### src/rtl/kypd_pkg.sv
// kypd_pkg: shared constants and helpers for the 4x4 keypad scanner.
//   NUM_COLS / NUM_ROWS / NUM_KEYS : matrix geometry
//   KEYMAP                         : hex legend per key, index = col*4 + row
//   pop_class()                    : classify a snapshot as zero / one / many keys
//   onehot_to_index()              : bit position of a one-hot snapshot
package kypd_pkg;

    localparam int NUM_COLS = 4;
    localparam int NUM_ROWS = 4;
    localparam int NUM_KEYS = NUM_COLS * NUM_ROWS;

    typedef enum logic [1:0] {
        PC_ZERO = 2'd0,
        PC_ONE  = 2'd1,
        PC_MANY = 2'd2
    } pop_class_e;

    // Printed legend of the Pmod KYPD, column-major.
    localparam logic [3:0] KEYMAP [NUM_KEYS] = '{
        4'h1, 4'h4, 4'h7, 4'h0,
        4'h2, 4'h5, 4'h8, 4'hF,
        4'h3, 4'h6, 4'h9, 4'hE,
        4'hA, 4'hB, 4'hC, 4'hD
    };

    // v & (v-1) clears the lowest set bit; zero afterwards means a single bit.
    function automatic pop_class_e pop_class(input logic [NUM_KEYS-1:0] v);
        if (v == '0) begin
            return PC_ZERO;
        end
        if ((v & (v - 16'd1)) == '0) begin
            return PC_ONE;
        end
        return PC_MANY;
    endfunction

    function automatic logic [3:0] onehot_to_index(input logic [NUM_KEYS-1:0] v);
        logic [3:0] idx;
        idx = '0;
        for (int i = 0; i < NUM_KEYS; i++) begin
            if (v[i]) begin
                idx = idx | 4'(i);
            end
        end
        return idx;
    endfunction

endpackage

### src/rtl/kypd_scanner_if.sv
// kypd_scanner_if: keypad pins plus the decoded key outputs.
//   col_n     : column drive, active-low, one bit low at a time
//   row_n     : raw row inputs, active-low, asynchronous
//   key_code  : hex value of the last single-key press
//   key_valid : one-cycle strobe, key_code is new on that same cycle
//   key_down  : committed snapshot has any key pressed
//   multi_key : committed snapshot has more than one key pressed
//   snapshot  : committed key state, bit = col*4 + row, 1 = pressed
// key_valid is a pure strobe with no ready: the consumer must capture
// key_code on the cycle key_valid is high; there is no back-pressure.
interface kypd_scanner_if;
    import kypd_pkg::*;

    logic [NUM_COLS-1:0] col_n;
    logic [NUM_ROWS-1:0] row_n;
    logic [3:0]          key_code;
    logic                key_valid;
    logic                key_down;
    logic                multi_key;
    logic [NUM_KEYS-1:0] snapshot;

    modport master (
        output col_n, key_code, key_valid, key_down, multi_key, snapshot,
        input  row_n
    );

    modport slave (
        input  col_n, key_code, key_valid, key_down, multi_key, snapshot,
        output row_n
    );

endinterface

### src/rtl/kypd_frame_debounce.sv
// kypd_frame_debounce: whole-keypad debouncer working on complete frames.
//   clk, reset  : clock and synchronous active-high reset
//   frame_i     : assembled 16-bit keypad frame (valid when frame_end_i)
//   frame_end_i : one cycle per frame, on the last column's sample cycle
//   commit_o    : high on the frame-end cycle that commits a new snapshot
//   snapshot_o  : committed snapshot; still holds the old value while
//                 commit_o is high and takes the new one on the next cycle
module kypd_frame_debounce
    import kypd_pkg::*;
#(
    parameter int DEBOUNCE_FRAMES = 4
) (
    input  logic                clk,
    input  logic                reset,
    input  logic [NUM_KEYS-1:0] frame_i,
    input  logic                frame_end_i,
    output logic                commit_o,
    output logic [NUM_KEYS-1:0] snapshot_o
);

    localparam logic [3:0] TARGET = 4'(DEBOUNCE_FRAMES);

    logic [NUM_KEYS-1:0] prev_q, prev_d;
    logic [NUM_KEYS-1:0] snap_q, snap_d;
    logic [3:0]          cnt_q, cnt_d;
    logic                same;
    logic                commit;

    assign same = (frame_i == prev_q);

    // Commit only on the step into TARGET, so a saturated count never re-commits.
    assign commit = frame_end_i && same && (cnt_q == TARGET - 4'd1) &&
                    (frame_i != snap_q);

    always_comb begin
        prev_d = prev_q;
        cnt_d  = cnt_q;
        snap_d = snap_q;
        if (frame_end_i) begin
            prev_d = frame_i;
            if (!same) begin
                cnt_d = '0;
            end else if (cnt_q < TARGET) begin
                cnt_d = cnt_q + 4'd1;
            end
        end
        if (commit) begin
            snap_d = frame_i;
        end
    end

    always_ff @(posedge clk) begin
        if (reset) begin
            prev_q <= '0;
            cnt_q  <= '0;
            snap_q <= '0;
        end else begin
            prev_q <= prev_d;
            cnt_q  <= cnt_d;
            snap_q <= snap_d;
        end
    end

    assign commit_o   = commit;
    assign snapshot_o = snap_q;

endmodule

### src/rtl/kypd_scanner.sv
// kypd_scanner: 4x4 matrix keypad scanner with frame debounce.
//   clk, reset : clock and synchronous active-high reset
//   bus        : kypd_scanner_if.master (col_n/row_n pins, key_code,
//                key_valid, key_down, multi_key, snapshot)
// Each column is driven low for SCAN_DIV cycles; its rows are sampled on the
// last cycle of that window. Four columns make a frame, which is handed to
// the debouncer. A committed change from no keys to exactly one key emits a
// key_valid strobe with the mapped hex code.
module kypd_scanner
    import kypd_pkg::*;
#(
    parameter int SCAN_DIV        = 25000,
    parameter int DEBOUNCE_FRAMES = 4
) (
    input  logic           clk,
    input  logic           reset,
    kypd_scanner_if.master bus
);

    localparam int             DW         = (SCAN_DIV > 1) ? $clog2(SCAN_DIV) : 1;
    localparam logic [DW-1:0]  DWELL_LAST = DW'(SCAN_DIV - 1);

    logic [NUM_ROWS-1:0] row_meta_q, row_sync_q;
    logic [NUM_ROWS-1:0] rows;
    logic [DW-1:0]       dwell_q, dwell_d;
    logic [1:0]          col_q, col_d;
    logic [NUM_COLS-1:0] col_n_q, col_n_d;
    logic [NUM_KEYS-1:0] frame_q, frame_d, frame_now;
    logic [3:0]          key_code_q, key_code_d;
    logic                key_valid_q, key_valid_d;
    logic                key_down_q, key_down_d;
    logic                multi_q, multi_d;
    logic                sample, frame_end;
    logic                commit;
    logic [NUM_KEYS-1:0] snapshot;

    assign rows      = ~row_sync_q;
    assign sample    = (dwell_q == DWELL_LAST);
    assign frame_end = sample && (col_q == 2'd3);

    // Frame as it looks with the current column's rows merged in, so the
    // frame-end comparison already sees column 3.
    always_comb begin
        frame_now = frame_q;
        frame_now[{col_q, 2'b00} +: NUM_ROWS] = rows;
    end

    always_comb begin
        dwell_d = dwell_q + DW'(1);
        col_d   = col_q;
        col_n_d = col_n_q;
        frame_d = frame_q;
        if (sample) begin
            dwell_d = '0;
            col_d   = col_q + 2'd1;
            col_n_d = {col_n_q[NUM_COLS-2:0], col_n_q[NUM_COLS-1]};
            frame_d = frame_now;
        end
    end

    kypd_frame_debounce #(
        .DEBOUNCE_FRAMES (DEBOUNCE_FRAMES)
    ) u_debounce (
        .clk         (clk),
        .reset       (reset),
        .frame_i     (frame_now),
        .frame_end_i (frame_end),
        .commit_o    (commit),
        .snapshot_o  (snapshot)
    );

    // Only a fresh single press (old snapshot empty) is an event; releases,
    // added keys and chords update the snapshot silently.
    always_comb begin
        key_valid_d = 1'b0;
        key_code_d  = key_code_q;
        if (commit && (pop_class(frame_now) == PC_ONE) &&
            (pop_class(snapshot) == PC_ZERO)) begin
            key_valid_d = 1'b1;
            key_code_d  = KEYMAP[onehot_to_index(frame_now)];
        end
        key_down_d = |snapshot;
        multi_d    = (pop_class(snapshot) == PC_MANY);
    end

    always_ff @(posedge clk) begin
        if (reset) begin
            row_meta_q  <= '1;
            row_sync_q  <= '1;
            dwell_q     <= '0;
            col_q       <= '0;
            col_n_q     <= 4'b1110;
            frame_q     <= '0;
            key_code_q  <= '0;
            key_valid_q <= 1'b0;
            key_down_q  <= 1'b0;
            multi_q     <= 1'b0;
        end else begin
            row_meta_q  <= bus.row_n;
            row_sync_q  <= row_meta_q;
            dwell_q     <= dwell_d;
            col_q       <= col_d;
            col_n_q     <= col_n_d;
            frame_q     <= frame_d;
            key_code_q  <= key_code_d;
            key_valid_q <= key_valid_d;
            key_down_q  <= key_down_d;
            multi_q     <= multi_d;
        end
    end

    assign bus.col_n     = col_n_q;
    assign bus.key_code  = key_code_q;
    assign bus.key_valid = key_valid_q;
    assign bus.key_down  = key_down_q;
    assign bus.multi_key = multi_q;
    assign bus.snapshot  = snapshot;

endmodule

### src/flat_wrapper.sv
// flat-port wrapper written by rule: the top's interface ports become plain ports
module kypd_scanner_flat import kypd_pkg::*;
#(
    parameter int SCAN_DIV        = 25000,
    parameter int DEBOUNCE_FRAMES = 4
)
  (clk, reset, bus_col_n, bus_key_code, bus_key_valid, bus_key_down, bus_multi_key, bus_snapshot, bus_row_n);
  kypd_scanner_if bus_i ();
  input  logic clk;
  input  logic reset;
  output wire logic [$bits(bus_i.col_n)-1:0] bus_col_n;
  output wire logic [$bits(bus_i.key_code)-1:0] bus_key_code;
  output wire logic [$bits(bus_i.key_valid)-1:0] bus_key_valid;
  output wire logic [$bits(bus_i.key_down)-1:0] bus_key_down;
  output wire logic [$bits(bus_i.multi_key)-1:0] bus_multi_key;
  output wire logic [$bits(bus_i.snapshot)-1:0] bus_snapshot;
  input wire logic [$bits(bus_i.row_n)-1:0] bus_row_n;
  assign bus_col_n = bus_i.col_n;
  assign bus_key_code = bus_i.key_code;
  assign bus_key_valid = bus_i.key_valid;
  assign bus_key_down = bus_i.key_down;
  assign bus_multi_key = bus_i.multi_key;
  assign bus_snapshot = bus_i.snapshot;
  assign bus_i.row_n = bus_row_n;
  kypd_scanner #(.SCAN_DIV(SCAN_DIV), .DEBOUNCE_FRAMES(DEBOUNCE_FRAMES)) u_core (.clk(clk), .reset(reset), .bus(bus_i));
endmodule
### config.mk
export PLATFORM = ihp-sg13g2
export DESIGN_NAME = kypd_scanner_flat
export DESIGN_NICKNAME = d
export VERILOG_FILES = /design/src/rtl/kypd_pkg.sv /design/src/rtl/kypd_scanner_if.sv /design/src/rtl/kypd_frame_debounce.sv /design/src/rtl/kypd_scanner.sv /design/src/flat_wrapper.sv
export SDC_FILE = /design/constraint.sdc
export NUM_CORES = 1
export LEC_CHECK = 0
export BUFFER_PORTS_ARGS = -buffer_cell sg13g2_buf_1
export CORE_ASPECT_RATIO = 0.5
export CORE_MARGIN = 25
export CORE_UTILIZATION = 45
export CTS_CLUSTER_SIZE = 6
export DETAILED_ROUTE_END_ITERATION = 7
export SETUP_SLACK_MARGIN = 0.2
export SYNTH_ARGS = -nofsm -noshare
export SYNTH_HDL_FRONTEND = slang
export SYNTH_SLANG_ARGS = --single-unit
### constraint.sdc
create_clock -name clk -period 1.9 [get_ports clk]
set_input_delay 0.38 -clock clk [delete_from_list [all_inputs] [get_ports clk]]
set_output_delay 0.38 -clock clk [all_outputs]
set_load 0.01 [all_outputs]
==> results.md <==
* Critical Path Start Type: flip-flop
* Crit share post-route at 0.967
* Critical Path, Cell by Cell: buf_8 -> and2_2 -> buf_2 -> buf_1 -> o21ai_1 -> a22oi_1 -> nand4_1 -> nor4_1 -> buf_2 -> nor4_2 -> buf_8 -> buf_16 -> mux2_1 -> nor2b_1
* First-pass GRT wire length at 41.0 mm
* Crit path capture type: flip-flop
* Crit Path Max Fanout at 8
* Most frequent cells in the layout: buf_1 (142), tiehi (88), dfrbpq_1 (84)
* Synth Instances at 774
* Finish-stage setup viols at 0
* H-tree depth at 4
* Synth unique cells at 40
* P_leak at 752 nW
* Arrival time worst endpoint at 2010 ps
* Cell count after placement at 947
* IO Port Bufs at 32
* Worst Tran Pin Value at 279 ps
* Critical path class: reg -> reg
* Hold Path Class: in -> reg
* CP peak stage delay at 220 ps
* Layout cell share with drive strength beyond 1 at 0.0930
* Post-synthesis register bit count at 88
* Hold EP: u_core.row_meta_q[1]
* Site Rows at 29
* Core Region at 24,400 um^2
* Drt first pass iters at 5
* Antenna Violating Nets Remaining at 0
* Unrepaired setup endpoints after global routing: yes
* Largest net degree at the start of global routing at 17
* Dpl ws at -62.9 ps
* Pins over their fanout limit at 1
* Layout net count at 1,000
* Num ports at 33
* Vias in the first global route at 6,052
* Crit-path leading delay family: buffers and inverters
* Antenna diode count at 0
* TritonCTS buffer count at 17
* Violated checks: max-fanout violations
* Fin cells at 1,000
* Final WS setup at 63.1 ps
* Cells on worst reg2reg path at 14
* Post-synthesis sequential area ratio at 0.384
* Most common cell after layout, fill and taps aside: buf_1
* Worst-path clk slew at 30 ps
* Final instance area at 13,600 um^2
* Power per cell area at 336 nW/um^2
* Die ar. at 44,200 um^2
* Final Critical Period at 1840 ps
* Insertion delay to the later sink of the worst-skew pair at 300 ps
* R2r startpoint: u_core.col_q[1]
* Area grow syn2layout at 20.7%
* Hold Buf Count CTS at 0
* Routed len/inst at 26.4 um
* Fmax at 544 MHz
* Max-slew violations at 0
* Clock root cell: buf_8
* Max-cap violations at 0
* Die W at 273 um
* Die outline height at 162 um
* Area post-placement at 12,300 um^2
* Skew final at 5.34 ps
* Buffers and inverters on the worst path at 6
* Peak supply drop at 10,600 uV
* Initial core utilization at 0.460
* Setup TNS at 0 ps
* Congestion Overflow GR at 0
* Ys Warns at 1
* Starting DRT DRC Count at 418
* Status: finished, violations left
* Post-Syn Area per Cell at 14.5 um^2
* R2R setup slack at 60 ps
* Hold path cells at 2
* Remaining DRCs at 0
* CTS tree: done
* GRT Overall Usage at 0.0798
* Min Hold Slack at 245 ps
* Top FF cell, synth: dfrbpq_1
* Clk sink count at 88
* Final hold vios at 0
* Total via count in the routed design at 6,089
* Cell Area, Synth at 11,200 um^2
* Initial antenna violation count at 0
* Critical Path RT at 2070 ps
* Hold path start: bus_row_n[1]
* HPWL after DPL at 20.4 mm
* Fill cells at 1,370
* Worst r2r dst: u_core.u_debounce.snapshot_o[11]
* Clk buf depth at 2
* RD Place Congestion at 0.555
* Critical Path Slowest Stage Cell: dfrbpq_2
* DR vias/cell at 6.09
* Final Core Density at 0.556
* Slew headroom at 0.889
* N_taps at 0
* Total power at 4.56 mW
* Wirelength, routed at 26.4 mm
## power breakdown
part | internal [mW] | switching [mW]
clock | 1.27 | 0.619
sequential | 2.50 | 0.00873
combinational | 0.0597 | 0.0972
## timing repair
action	4_1_cts	5_1_grt
gates resized for setup	27	16
endpoints found under the setup margin	33	41
gates cloned	0	0
pin swaps	23	4
setup buffers	23	5
## layer usage
metal,routed length (um),vias up,GRT usage
Metal3,12300,286,0.137
Metal4,1710,7,0.000196
Metal1,-,3059,-
Metal2,12400,2737,0.187
Metal5,46,-,0
## synthesized netlist by cell type (all sizes together) (21+ instances only)
| cell type | count | area share |
|---|---|---|
| a21oi | 73 | 0.059 |
| a22oi | 22 | 0.021 |
| buf | 73 | 0.075 |
| dfrbpq | 88 | 0.38 |
| inv | 37 | 0.018 |
| mux2 | 37 | 0.060 |
| nand2 | 82 | 0.053 |
| nand2b | 47 | 0.038 |
| nor2 | 60 | 0.039 |
| nor3 | 21 | 0.018 |
| o21ai | 48 | 0.039 |
| or2 | 26 | 0.021 |
| xnor2 | 21 | 0.027 |
## worst reg2reg max path, stage delays in order, from the launching register on
cell	delay (ps)
dfrbpq_2	220
buf_8	100
and2_2	150
buf_2	110
buf_1	100
o21ai_1	100
a22oi_1	100
nand4_1	150
nor4_1	130
buf_2	130
nor4_2	50
buf_8	90
buf_16	80
mux2_1	120
nor2b_1	80
## sequential cells by signal, summed over array words and instances (netlist names), 4 cells and up
signal,cells
u_core.bus.col_n,4
u_core.u_debounce.cnt_q,4
u_core.u_debounce.snapshot_o,16
u_core.row_meta_q,4
u_core.row_sync_q,4
u_core.u_debounce.prev_q,16
u_core.dwell_q,15
u_core.bus.key_code,4
u_core.frame_q,16
## layout make-up
cell class	count	area (um^2)	share of cell area
repair buffers	187	1690	0.124
flip-flops and latches	88	4320	0.318
clock buffers	17	749	0.0553
inverters	37	205	0.0151
multi-input cells	575	5920	0.437
clock inverters	8	43.5	0.00321
tie cells	88	639	0.0471
## kinds of logic after synthesis
family | share of synthesized area
AOI/OAI and AO/OA | 0.142
xor gates and xnor gates | 0.0452
buffers and inverters | 0.0935
DFF | 0.384
muxes | 0.0601
other | 0.000646
and+or+nand+nor | 0.275
## how the worst max path moves through the flow
stage               startpoint                                to  slack (ps)  depth (start not counted)
6_report       u_core.col_q[1]  u_core.u_debounce.snapshot_o[11]          60                         14
5_1_grt        u_core.col_q[0]              u_core.bus.key_valid         -90                          8
4_1_cts        u_core.col_q[0]              u_core.bus.key_valid         120                          8
3_5_place_dp   u_core.col_q[0]            u_core.bus.key_code[2]         -60                         10
3_3_place_gp   u_core.col_q[0]            u_core.bus.key_code[1]         -30                         10
2_1_floorplan  u_core.col_q[0]              u_core.bus.key_valid         190                         10
Power figures use the tool's default switching activity.
